**src/rtl/njp_micro_div.sv**
```systemverilog
// ---------------------------------------------------------------------------
// njp_micro_div -- 8-bit by 4-bit unsigned restoring divider, one quotient
// bit per clock.
//
// Ports
//   sys_clk      in   1  clock, all state updates on the rising edge
//   nsys_rst     in   1  asynchronous active-low reset
//   start        in   1  request a division (sampled only in IDLE)
//   dividend     in   8  unsigned dividend, captured on accepted start
//   divisor      in   4  unsigned divisor, captured on accepted start
//   quotient     out  8  registered quotient, held until the next result
//   remainder    out  4  registered remainder, held until the next result
//   busy         out  1  high while iterating (CALC)
//   done         out  1  one-cycle result strobe (DONE)
//   div_by_zero  out  1  registered zero-divisor flag, valid with done
//
// Configuration
//   NJP_DIV_ZERO_DETECT_EN  defined: a zero divisor skips the iteration and
//                           completes in one cycle with div_by_zero set.
//                           undefined: a zero divisor runs the normal path
//                           (quotient 8'hFF, remainder dividend[3:0]) and
//                           div_by_zero is tied low.
// ---------------------------------------------------------------------------
module njp_micro_div (
  input  logic       sys_clk,
  input  logic       nsys_rst,
  input  logic       start,
  input  logic [7:0] dividend,
  input  logic [3:0] divisor,
  output logic [7:0] quotient,
  output logic [3:0] remainder,
  output logic       busy,
  output logic       done,
  output logic       div_by_zero
);

  typedef enum logic [1:0] {
    IDLE = 2'd0,
    CALC = 2'd1,
    DONE = 2'd2
  } state_e;

  state_e     state_q, state_d;
  logic [7:0] a_q, a_d;      // dividend shifting out, quotient shifting in
  logic [3:0] b_q, b_d;      // captured divisor
  logic [4:0] r_q, r_d;      // partial remainder (one spare bit for the compare)
  logic [2:0] cnt_q, cnt_d;  // step counter, wraps after the 8th step
  logic [7:0] quo_q, quo_d;
  logic [3:0] rem_q, rem_d;
`ifdef NJP_DIV_ZERO_DETECT_EN
  logic       dbz_q, dbz_d;
`endif

  // One restoring step, computed from the current registers.
  logic [4:0] r_shift, r_step;
  logic [7:0] a_shift, a_step;

  always_comb begin
    r_shift = {r_q[3:0], a_q[7]};
    a_shift = {a_q[6:0], 1'b0};
    if (r_shift >= {1'b0, b_q}) begin
      r_step = r_shift - {1'b0, b_q};
      a_step = a_shift | 8'h01;
    end else begin
      r_step = r_shift;
      a_step = a_shift;
    end
  end

  // NOTE: every signal driven here gets a hold/default value before the case
  // statement, so no path leaves a variable unassigned and no latch is inferred.
  always_comb begin
    state_d = state_q;
    a_d     = a_q;
    b_d     = b_q;
    r_d     = r_q;
    cnt_d   = cnt_q;
    quo_d   = quo_q;
    rem_d   = rem_q;
`ifdef NJP_DIV_ZERO_DETECT_EN
    dbz_d   = dbz_q;
`endif

    case (state_q)
      IDLE: begin
        if (start) begin
          a_d     = dividend;
          b_d     = divisor;
          r_d     = '0;
          cnt_d   = '0;
          state_d = CALC;
`ifdef NJP_DIV_ZERO_DETECT_EN
          // Zero divisor: publish the saturated result right away.
          if (divisor == 4'd0) begin
            state_d = DONE;
            quo_d   = 8'hFF;
            rem_d   = dividend[3:0];
            dbz_d   = 1'b1;
          end
`endif
        end
      end

      CALC: begin
        a_d   = a_step;
        r_d   = r_step;
        cnt_d = cnt_q + 3'd1;
        if (cnt_q == 3'd7) begin
          state_d = DONE;
          quo_d   = a_step;
          // The remainder is always below the 4-bit divisor, so bit 4 is zero.
          rem_d   = r_step[3:0];
`ifdef NJP_DIV_ZERO_DETECT_EN
          dbz_d   = 1'b0;
`endif
        end
      end

      DONE: begin
        // start is deliberately ignored here; it is honoured again in IDLE.
        state_d = IDLE;
      end

      default: begin
        state_d = IDLE;
      end
    endcase
  end

  // NOTE: sequential state uses non-blocking assignments so every flop samples
  // the pre-edge values computed above, independent of statement order.
  always_ff @(posedge sys_clk or negedge nsys_rst) begin
    if (!nsys_rst) begin
      state_q <= IDLE;
      a_q     <= '0;
      b_q     <= '0;
      r_q     <= '0;
      cnt_q   <= '0;
      quo_q   <= '0;
      rem_q   <= '0;
`ifdef NJP_DIV_ZERO_DETECT_EN
      dbz_q   <= 1'b0;
`endif
    end else begin
      state_q <= state_d;
      a_q     <= a_d;
      b_q     <= b_d;
      r_q     <= r_d;
      cnt_q   <= cnt_d;
      quo_q   <= quo_d;
      rem_q   <= rem_d;
`ifdef NJP_DIV_ZERO_DETECT_EN
      dbz_q   <= dbz_d;
`endif
    end
  end

  assign quotient  = quo_q;
  assign remainder = rem_q;
  assign busy      = (state_q == CALC);
  assign done      = (state_q == DONE);
`ifdef NJP_DIV_ZERO_DETECT_EN
  assign div_by_zero = dbz_q;
`else
  assign div_by_zero = 1'b0;
`endif

endmodule

```
**config.mk**
```make
export PLATFORM = asap7
export DESIGN_NAME = njp_micro_div
export DESIGN_NICKNAME = d
export VERILOG_FILES = /design/src/rtl/njp_micro_div.sv
export SDC_FILE = /design/constraint.sdc
export NUM_CORES = 1
export LEC_CHECK = 0
export ABC_AREA = 1
export BUFFER_PORTS_ARGS = -buffer_cell BUFx2_ASAP7_75t_R
export CAP_MARGIN = 20
export CORE_MARGIN = 1.2
export CORE_UTILIZATION = 44
export CORNER = TC
export CTS_BUF_LIST = BUFx8_ASAP7_75t_R
export DETAILED_ROUTE_END_ITERATION = 8
export MAX_ROUTING_LAYER = M5
export PLACE_DENSITY = 0.63
export SYNTH_ARGS = -nofsm -noshare
export SYNTH_HDL_FRONTEND = slang
export SYNTH_SLANG_ARGS = --single-unit
```
**constraint.sdc**
```tcl
# times in ps, capacitances in fF
create_clock -name sys_clk -period 590 [get_ports sys_clk]
set_input_delay 29.5 -clock sys_clk [delete_from_list [all_inputs] [get_ports sys_clk]]
set_output_delay 29.5 -clock sys_clk [all_outputs]
set_load 3 [all_outputs]
```
Yosys cells after proc, flatten, opt, wreduce, memory -nomap -nowiden
Index checks and enable logic that the tools add are counted.

Bits in registers: 33. Input port bits: 15. Word-level logic and storage cells: 32.

$add $sub $neg: 2. $lt $le $gt $ge: 1. Equal/unequal tests: 5. Muxes and demuxes: 11. Reduce and logical (&&, ||, !) cells: 6.

Operators with widths (number): $pmux 8 s2 (1); $mux 4 (2); $mux 8 (1); $pmux 4 s2 (1); $reduce_and 2->1 (4); $pmux 3 s2 (1); $ge 5x4->1 (1); $mux 2 (2); $pmux 2 s2 (1); $sub 4x4->4 (1); $add 3x1->3 const B (1); $eq 3x3->1 const B (1); $mux 3 (1); $eq 2x1->1 const B (1); $eq 2x2->1 const B (1); $logic_not 2->1 (1); $ne 2x1->1 const B (1); $ne 2x2->1 const B (1); $reduce_bool 2->1 (1); $mux 1 (1).

Logic depth before layout (Yosys ltp)
Gate-level depths: netlist (run 1).

Depth in word-level cells: 3. Depth in mapped cells: 9. Depth with buffers taken out: 8.

Least setup slack after synthesis (run 1)
Ideal clock, no wire load.

Path kind: flip-flop to flip-flop. Start point: reg b_q[1]. End point: reg r_q[1]. Data arrival time: 222.9 ps. Data required time: 561.9 ps. Slack: 339.0 ps. Cell stages (with the launch flop): 8. Buffers on the path: 0. Path through: DFFASRHQNx1 > INVx1 > AOI22x1 > AOI21x1 > OAI21x1 > NAND2x1 > OAI21x1 > OAI21x1.

Longest elaborated chain between the ends: 3. Elaborated cells between the ends (all ways): 4. Classes of those cells: 1 x add/sub; 1 x order compare; 2 x mux.

Ends and longest elaborated chain: from (decl) (line 45) `logic [3:0] b_q, b_d;`; from (signal assigned) (line 136) `b_q <= '0;`; from (signal assigned) (line 147) `b_q <= b_d;`; $sub 4x4->4 / $ge 5x4->1 (equally long branches) (line 62, 61); $mux 4 * (line 61) `if (r_shift >= {1'b0, b_q}) begin`; $pmux 4 s2 * (line 84) `case (state_q)`; to (signal assigned) (line 148) `r_q <= r_d;`; to (decl) (line 46) `logic [4:0] r_q, r_d;`.

Every way passes the cells marked *; elsewhere a longest branch is shown, timed or not. A chain may end at the register's enable or synchronous reset.

Worst setup path after layout (run 1)
Start point: reg state_q[1]. End point: out busy.

Longest elaborated chain between the ends: 1.

Ends and longest elaborated chain: from (decl) (line 43) `state_e state_q, state_d;`; from (signal assigned) (line 145) `state_q <= state_d;`; $eq 2x1->1 (line 160) `assign busy = (state_q == CALC);`; to (decl) (line 32) `output logic busy,`.

No other way between the ends.

==> summary.txt, run 1 <==
Fmax = 3.841 GHz
# Post-CTS Setup Buffers = 0
Fin. Hold Viols = 0
Setup TNS = 0 ps
Rows = 28
Largest net degree at the start of global routing = 34
Die footprint = 103.7 um^2
Pre-Repair DR Iteration Count = 2
Max-cap viol count = 0
Initial DRC count = 18
Nets@finish = 261
Hold crit path type = in2reg
WS Path Type = reg2out
Min Tclk post-route = 260.3 ps
CP Capture Type = output port
Final setup fails = 0
DRT Wirelength = 407 um
RSZ-0062 raised after global routing = no
Final ANT Viol Nets = 0
P&R area growth vs syn = 19.75%
Gr ovfl total = 0
Synth Instances = 185
GP Congestion = 0.5563
Cell variety after synth = 27
Worst IR Drop VDD = 2.404 mV
Switching share of power = 0.4416
Initial core utilization = 0.4565
Fin Hold WS = 2.338 ps
Hold Crit Depth = 2
Routed vias = 1635
Period utilisation layout = 0.4412
Cts hold-fix bufs = 0
Worst-Skew Late Latency = 47 ps
Synthesized flop and latch total = 33
Vias per cell = 5.414
Leak = 19.38 nW
Pwr per Cell Area = 13530 mW/mm^2
CTS Buf Count = 5
Register share of total power = 0.337
Startpoint Class = register
GRT Overall Usage = 0.06837
WL per Instance = 1.348 um
Hold Path Origin = divisor[3]
Antenna cells = 0
Clk slew on worst S/H paths = 15 ps
Die height = 10.18 um
Io pins = 30
Combinational Power Share = 0.535
Width of the die = 10.18 um
Slew @ Worst Pin = 144.8 ps
Syn Area/Cell = 0.1441 um^2
Cell Area, Synth = 26.65 um^2
Required time of the critical path = 561 ps
Worst r2r dst = r_q[2]
Crit path DAT = 231 ps
Vias in the first global route = 1562
H-tree lvl count = 2
Sink Count = 33
Warnings from Yosys = 1
CTS tree = built
Clock root buffer = BUFx8
Clock power frac = 0.128
R2R Path Start = b_q[1]
First-pass GRT wire length = 678 um
Share of layout cells above drive strength 1 = 0.2317
Worst reg-to-reg path cell count = 7
WHS Endpoint = b_q[3]
# DRC = 0
Worst clock skew = 2.318 ps
Internal Power = 0.2412 mW
Slew headroom = 0.5476
Core region area = 58.38 um^2
DP HPWL = 314.8 um
Clock buffer depth = 2
R2R setup slack = 331 ps
Number of cells upsized or downsized after cts = 0
Filler instances = 338
Slew Viols, Final = 0
Post-synthesis sequential area ratio = 0.4694
PortBufs = 28
Status = finished clean
Worst Path Max Fanout = 24
Sw power = 0.1907 mW
[metrics by stage]
step                        util  std cells  area (um^2)  setup slack [ps]  power, mW
after floorplan                -        217        28.05             339.0     0.3517
after global placement    0.5282        294        30.84             333.0     0.3788
after detailed placement  0.5282        294        30.84             328.3     0.3806
after CTS                 0.5467        302        31.92             329.2     0.4352
after global routing      0.5467        302        31.92             319.8     0.4515
final                     0.5467        302        31.92             329.7     0.4320
[synth_stat cells]
library cell	count	area (um^2)
DFFASRHQNx1	33	12.51
OAI21x1	13	1.516
NAND2x2	3	0.4374
AO21x2	2	0.2041
OA211x2	1	0.1166
AOI22x1	1	0.1458
TIEHIx1	1	0.04374
INVx2	5	0.2916
FAx1	1	0.2041
AO32x1	2	0.2333
INVx4	1	0.08748
OAI22x1	6	0.8748
INVx11	1	0.1895
NOR2x1	29	2.537
INVx1	25	1.094
TIELOx1	1	0.04374
BUFx12f	2	0.5249
INVx5	1	0.1021
NOR2x2	2	0.2916
AND2x4	1	0.1458
AOI21x1	4	0.4666
AND3x1	2	0.1750
XNOR2x2	2	0.3208
BUFx2	5	0.3645
XOR2x2	2	0.3208
NAND2x1	14	1.225
AO21x1	25	2.187
[layout make-up]
cell class	count	area, um^2	area share
sequential	33	12.51	0.3920
tap	56	1.633	0.05116
clock inverter	3	0.2041	0.006396
timing repair buffer	28	2.041	0.06396
inverter	33	1.764	0.05528
tie	34	1.487	0.04660
clock buffer	5	0.8748	0.02741
multi-input combinational	110	11.40	0.3572
[layout by cell type (no fill, tap or decap)]
| cell type | instances |
|---|---|
| TIEHIx1 | 33 |
| XOR2x2 | 2 |
| INVx1 | 25 |
| NOR2x1 | 29 |
| OAI22x1 | 6 |
| NAND2x2 | 3 |
| AO21x2 | 2 |
| XNOR2x2 | 2 |
| INVx11 | 1 |
| OAI21x1 | 13 |
| DFFASRHQNx1 | 33 |
| FAx1 | 1 |
| BUFx2 | 28 |
| INVx3 | 2 |
| INVx5 | 1 |
| AOI21x1 | 4 |
| BUFx8 | 5 |
| NOR2x2 | 2 |
| AO32x1 | 2 |
| NAND2x1 | 14 |
| AOI22x1 | 1 |
| AND2x4 | 1 |
| INVx4 | 1 |
| TIELOx1 | 1 |
| OA211x2 | 1 |
| AND3x1 | 2 |
| INVx2 | 6 |
| AO21x1 | 25 |
[worst max-delay path, stage by stage, from the launching register on]
cell	delay, ps
DFFASRHQNx1	74
INVx2	20
NOR2x2	43
BUFx2	43
[kinds of logic after synthesis]
logic type      count (synthesis)  synth area share
flops                          33            0.4694
simple gates                   51            0.1805
fa+ha+maj                       1          0.007659
compound gates                 54            0.2155
xor+xnor                        4           0.02407
buf+inv                        40           0.09956
other cells                     2          0.003282
[layer usage]
layer	wire length, um	vias to the layer above	global-route usage
M7	0	-	-
M6	0	0	-
M5	15	0	0.01582
M4	35	16	0.02364
M3	181	62	0.09631
M2	174	893	0.1222
M1	-	664	-
[power groups by stage]
| stage | Sequential (mW) | Combinational (mW) | Clock (mW) |
|---|---|---|---|
| final | 0.146 | 0.231 | 0.0551 |
| after global routing | 0.148 | 0.245 | 0.0576 |
| after CTS | 0.146 | 0.234 | 0.0556 |
| after detailed placement | 0.147 | 0.234 | 0 |
| after global placement | 0.147 | 0.232 | 0 |
| after floorplan | 0.144 | 0.208 | 0 |
[sequential cells by signal (all words and copies together), names as in the netlist]
signal / flops
a_q: 8
quotient: 8
b_q: 4
r_q: 4
remainder: 4
cnt_q: 3
state_q: 2
[worst max path at each step]
stage,cells after the start,startpoint,slack [ps],to
3_5_place_dp,7,b_q[1],328,r_q[1]
5_1_grt,7,b_q[1],320,r_q[1]
4_1_cts,3,state_q[1],329,busy
2_1_floorplan,7,b_q[1],339,r_q[1]
3_3_place_gp,7,b_q[1],333,r_q[1]
6_report,3,state_q[1],330,busy
No activity file was read; power rests on OpenSTA's default activity.
==> inputs of run 2 (changes only) <==
Settings changed: PLACE_DENSITY 0.63 to 0.65.
Clock period 590 ps to 234 ps, I/O delays scaled along.
==> run 2 against run 1 <==
The flow now finishes with violations (negative setup slack). Global-route usage increased by 0.50 points. Hold slack got worse by 1.3 ps. Flip-flop and latch count unchanged. Sequential power increased by 140%. Die area unchanged. Combinational power increased to 3.0 times the previous value. Critical path depth increased by 4. Count of clock-buffer cells in the layout increased by 1. Clock power increased to 2.7 times the previous value. Critical path type is now reg2reg.
==> summary.txt, run 2 (synthesis gave the netlist of run 1 again) <==
Status = complete, but fails checks
Violated checks = negative setup slack
CTS Buf Count = 5
H-tree lvl count = 2
Cell mode on critical path = OAI21x1
Clock root buffer = BUFx8
Hold crit path type = in2reg
Nets@finish = 296
Fin Hold WS = 1.003 ps
Width of the die = 10.18 um
Die footprint = 103.7 um^2
Crit path DAT = 269 ps
Slew Viols, Final = 0
Final cell count without fillers = 337
GRT Overall Usage = 0.07342
Slew @ Worst Pin = 143.9 ps
Io pins = 30
DRT Wirelength = 436 um
Clock buffer depth = 2
Share of layout cells above drive strength 1 = 0.3274
Startpoint Class = register
Clk slew on worst S/H paths = 14 ps
CP Capture Type = register
# DRC = 0
Sink Count = 33
CP Cell Sequence = INVx2 > NAND2x2 > FAx1 > XNOR2x2 > NAND2x1 > OAI21x1 > OAI21x1
P&R area growth vs syn = 31.68%
RSZ-0062 raised after global routing = yes
Fmax = 4.147 GHz
First-pass GRT wire length = 748 um
Final ANT Viol Nets = 0
Max-cap viol count = 0
CP max stage cell = DFFASRHQNx1
Initial DRC count = 32
Vias per cell = 5.371
Worst-Skew Late Latency = 47 ps
Crit path buffers/inverters = 1
Setup TNS = -19.69 ps
Worst Path Max Fanout = 4
Final worst slack = -7.136 ps
Family with the most delay on the worst path = flip-flops
Max stage delay on crit path = 74 ps
Period utilisation layout = 1.030
Number of cells upsized or downsized after cts = 0
Pwr per Cell Area = 34150 mW/mm^2
Core region area = 58.38 um^2
Routed vias = 1810
Final setup fails = 5
Initial core utilization = 0.4565
Slew headroom = 0.5503
Leak = 23.37 nW
Placed insts = 310
Required time of the critical path = 262 ps
Min Tclk post-route = 241.1 ps
WL per Instance = 1.294 um
Gr ovfl total = 0
DP HPWL = 327.7 um
Antenna cells = 0
Fin. Hold Viols = 0
PortBufs = 28
CTS tree = built
Commonest non-fill, non-tap cells in the layout = BUFx2 (39), DFFASRHQNx1 (33), TIEHIx1 (33), NOR2x1 (29)
Worst IR Drop VDD = 6.862 mV
Commonest non-fill, non-tap cell in the layout = BUFx2
Rows = 28
Vias in the first global route = 1741
GP Congestion = 0.5494
Die height = 10.18 um
WS Path Type = reg2reg
Pre-Repair DR Iteration Count = 2
Tot Pwr = 1.199 mW
Largest net degree at the start of global routing = 34
Worst clock skew = 2.092 ps
## run 2: cell count changes in the layout (fill, tap and decap cells not counted)
cell,before,now
BUFx2,28,39
BUFx3,0,21
BUFx6f,0,3
BUFx8,5,6
INVx3,2,1
## run 2: power by group
group          internal [mW]  total, mW  switching (mW)
clock network         0.0892      0.148          0.0591
logic                  0.326      0.704           0.378
registers              0.285      0.347          0.0613
total                  0.700       1.20           0.498
## run 2: layer usage
metal,global-route usage,wire length (um),vias up
M1,-,-,734
M2,0.1250,173,978
M3,0.1086,207,79
M4,0.02204,37,19
M5,0.02040,18,0
M6,-,0,0
M7,-,0,-
## run 2: layout make-up
class	count	area, um^2
clock inverter	2	0.1166
inverter	33	1.779
tap	56	1.633
tie	34	1.487
timing repair buffer	63	5.118
multi-input combinational	110	11.40
fill	318	23.28
sequential	33	12.51
clock buffer	6	1.050
## run 2: final timing paths
kind	startpoint	end	slack (ps)	cells after the start
max	b_q[0]	r_q[2]	-7	7
min	dividend[0]	a_q[0]	1	4
max reg2reg	b_q[0]	r_q[2]	-7	7
min reg2reg	a_q[0]	a_q[0]	63	1
max in group asynchronous	nsys_rst	b_q[0]	199	2
min in group asynchronous	nsys_rst	quotient[4]	5	2
## run 2: tightest hold or removal path: stages
cell,delay (ps)
BUFx2,16
OAI21x1,11
AO21x1,15
OAI21x1,7
## run 2: stage by stage
step | setup WS [ps] | instance area [um^2] | utilization
floorplan | -12.51 | 28.07 | -
global placement | -17.91 | 32.37 | 0.5544
detailed placement | -20.85 | 32.37 | 0.5544
CTS | -6.476 | 34.60 | 0.5927
global route | -18.67 | 35.09 | 0.6011
finish | -7.136 | 35.09 | 0.6011
## run 2: timing repair
item / 4_1_cts / 5_1_grt
endpoints found under the setup margin: 8 / 9
hold buffers: 11 / 0
setup buffers: 3 / 5
endpoints found under the hold margin: 43 / 0
pin swaps: 1 / 10
==> inputs of run 3 (changes only) <==
Settings changed: ABC_AREA 1 to unset, CORE_MARGIN 1.2 to 3, CORE_UTILIZATION 44 to 53, PLACE_DENSITY 0.65 to 0.76.
==> run 3 against run 2 <==
The flow still finishes with violations (negative setup slack). Flip-flop and latch count did not move. Combinational power decreased by 5.5%. Sequential power up 1%. Core utilization grew 14 points. First-iteration DRC count rose by 13%. Synthesized cell count shrank 10%. Final area down 6.8%. Power fell by 2.8%. Via count down 4.0%. Largest cell class unchanged.
==> summary.txt, run 3 <==
Syn Area/Cell = 0.1493 um^2
R2R Path Start = r_q[0]
Min Tclk post-route = 246.4 ps
Fmax = 4.059 GHz
# DRC = 0
Switching share of power = 0.3775
Register Area = 12.51 um^2
Final worst slack = -12.38 ps
Width of the die = 12.84 um
Synth area leaders = DFFASRHQNx1 (50%), NAND2x1 (7.1%), OA21x2 (6.2%)
Max-cap viol count = 0
CTS tree = built
Place WS = -15.62 ps
Final instance area = 32.72 um^2
Max stage delay on crit path = 69 ps
Slew @ Worst Pin = 142.5 ps
Share of layout cells above drive strength 1 = 0.4000
Slew headroom = 0.5545
Rows = 24
Tot Pwr = 1.165 mW
Period utilisation layout = 1.053
Antenna cells = 0
GRT Overall Usage = 0.04962
Core region area = 44.09 um^2
Cell area after placement = 30.91 um^2
Startpoint Class = register
Cell variety after synth = 31
Required time of the critical path = 264 ps
Worst reg-to-reg path cell count = 6
Clk slew on worst S/H paths = 15 ps
Cell Area, Synth = 24.79 um^2
Crit path buffers/inverters = 1
Family with the most delay on the worst path = compound AO/OA/AOI/OAI gates
Violated checks = negative setup slack
R2R setup slack = -12 ps
Worst-Skew Late Latency = 47 ps
Synth Flop Type = DFFASRHQNx1
Synthesized flop and latch total = 33
Routed vias = 1737
Hold crit path type = in2async
CP max stage cell = DFFASRHQNx1
Dominant cell type by area after synthesis = DFFASRHQNx1
Internal Power = 0.7250 mW
Post-synthesis sequential area ratio = 0.5047
Clock power frac = 0.128
Slew Viols, Final = 0
Count leader, synth = DFFASRHQNx1
Combinational family with the most area after synthesis = compound AO/OA/AOI/OAI gates
CTS Buf Count = 5
WS Path Type = reg2reg
Filler instances = 219
Nets@finish = 270
CP Cell Sequence = INVx2 > AOI22x1 > AO221x1 > AO21x1 > XOR2x2 > AO32x1
Vias in the first global route = 1648
Initial core utilization = 0.5622
Leak = 21.81 nW
Crit path DAT = 277 ps
Worst r2r dst = r_q[0]
Footprint of the multi-input gates = 10.34 um^2
Clock root buffer = BUFx8
Sw power = 0.4397 mW
Pwr per Cell Area = 35600 mW/mm^2
Adder-Cell Fraction of Synth Area = 0.008235
Fin. Hold Viols = 0
Share of the synthesized area in the top cell type = 0.5047
RSZ-0062 raised after global routing = yes
Largest net degree at the start of global routing = 34
Initial DRC count = 36
PortBufs = 28
Commonest cells post-synth = DFFASRHQNx1 (33), NAND2x1 (20), INVx1 (19)
First-pass GRT wire length = 800 um
Die height = 12.84 um
Sink Count = 33
P&R area growth vs syn = 32.00%
GP Congestion = 0.5648
Pre-Repair DR Iteration Count = 3
Status = complete, but fails checks
Final ANT Viol Nets = 0
Synth Instances = 166
Clock buffer depth = 2
CP Capture Type = register
H-tree lvl count = 2
Warnings from Yosys = 1
Post-synthesis xor/xnor area fraction = 0.02647
Async SR Flop Fraction = 1.000
Final setup fails = 9
WL per Instance = 1.644 um
Worst IR Drop VDD = 7.171 mV
Simple logic cell fraction of the synthesized area = 0.1376
Io pins = 30
Commonest non-fill, non-tap cells in the layout = DFFASRHQNx1 (33), TIEHIx1 (33), BUFx2 (33), BUFx3 (22), NAND2x1 (20)
Combinational Power Share = 0.571
Worst Path Max Fanout = 3
Fin Hold WS = 1.548 ps
Worst clock skew = 1.987 ps
DP HPWL = 392.1 um
Die footprint = 164.8 um^2
DRT Wirelength = 498 um
Compound-cell area share of the yosys netlist = 0.2441
Vias per cell = 5.733
Register share of total power = 0.301
Gr ovfl total = 0
==> run 3: cell types whose count changed after synthesis, moves of 5 or more <==
| cell | change |
|---|---|
| AO21x1 | -12 |
| NOR2x1 | -22 |
| INVx1 | -6 |
| NAND2x1 | +6 |
| OA211x2 | +6 |
| OA21x2 | +15 |
| OAI21x1 | -10 |
| AOI21x1 | +5 |
==> run 3: worst reg2reg max path: stages (launching register included) <==
cell         delay, ps
DFFASRHQNx1         69
INVx2               22
AOI22x1             15
AO221x1             39
AO21x1              27
XOR2x2              35
AO32x1              24
==> run 3: kinds of logic after synthesis <==
logic type,count (synthesis)
DFF,33
adders and majority gates,1
other,2
and+or+nand+nor,39
buffers and inverters,32
xor gates and xnor gates,4
AOI/OAI and AO/OA,55
==> run 3: repair_timing <==
action	4_1_cts	5_1_grt
resized for setup	0	1
setup buffers	1	2
hold buffers	5	0
pin swaps	2	5
hold endpoints to repair	37	0
setup endpoints to repair	6	11
==> run 3: area by class of cell <==
class	instances	share of cell area
tap	48	0.04278
clock buffer	6	0.03209
timing repair buffer	57	0.1413
multi-input combinational	99	0.3160
inverter	24	0.03654
tie	34	0.04545
clock inverter	2	0.003565
sequential	33	0.3824
==> run 3: how the worst max path moves through the flow <==
stage	startpoint	end	slack, ps	depth (start not counted)
finish	r_q[0]	r_q[0]	-12	6
floorplan	b_q[1]	r_q[0]	-21	6
global route	r_q[0]	r_q[0]	-18	6
detailed placement	r_q[0]	r_q[0]	-16	6
global placement	r_q[0]	r_q[0]	-8	6
CTS	r_q[0]	r_q[0]	-14	6
==> run 3: metrics by stage <==
step | util | instances | setup TNS, ps
finish | 0.7421 | 303 | -59.87
detailed placement | 0.7011 | 287 | -40.29
floorplan | - | 198 | -112.6
global placement | 0.7011 | 287 | -14.19
CTS | 0.7378 | 301 | -34.75
global route | 0.7421 | 303 | -124.3
==> run 3: power groups by stage <==
stage / Clock, mW / Sequential [mW] / Combinational (mW)
6_report: 0.149 / 0.351 / 0.665
3_3_place_gp: 0 / 0.353 / 0.633
3_5_place_dp: 0 / 0.355 / 0.643
5_1_grt: 0.154 / 0.358 / 0.699
2_1_floorplan: 0 / 0.364 / 0.474
4_1_cts: 0.149 / 0.352 / 0.657
==> run 3: layer usage <==
layer  routed length (um)  track usage  vias up
M1                      -            -      682
M2                    181      0.07922      938
M7                      0            -        -
M4                     64      0.02271       20
M6                      0            -        0
M3                    226      0.06837       97
M5                     26      0.01720        0
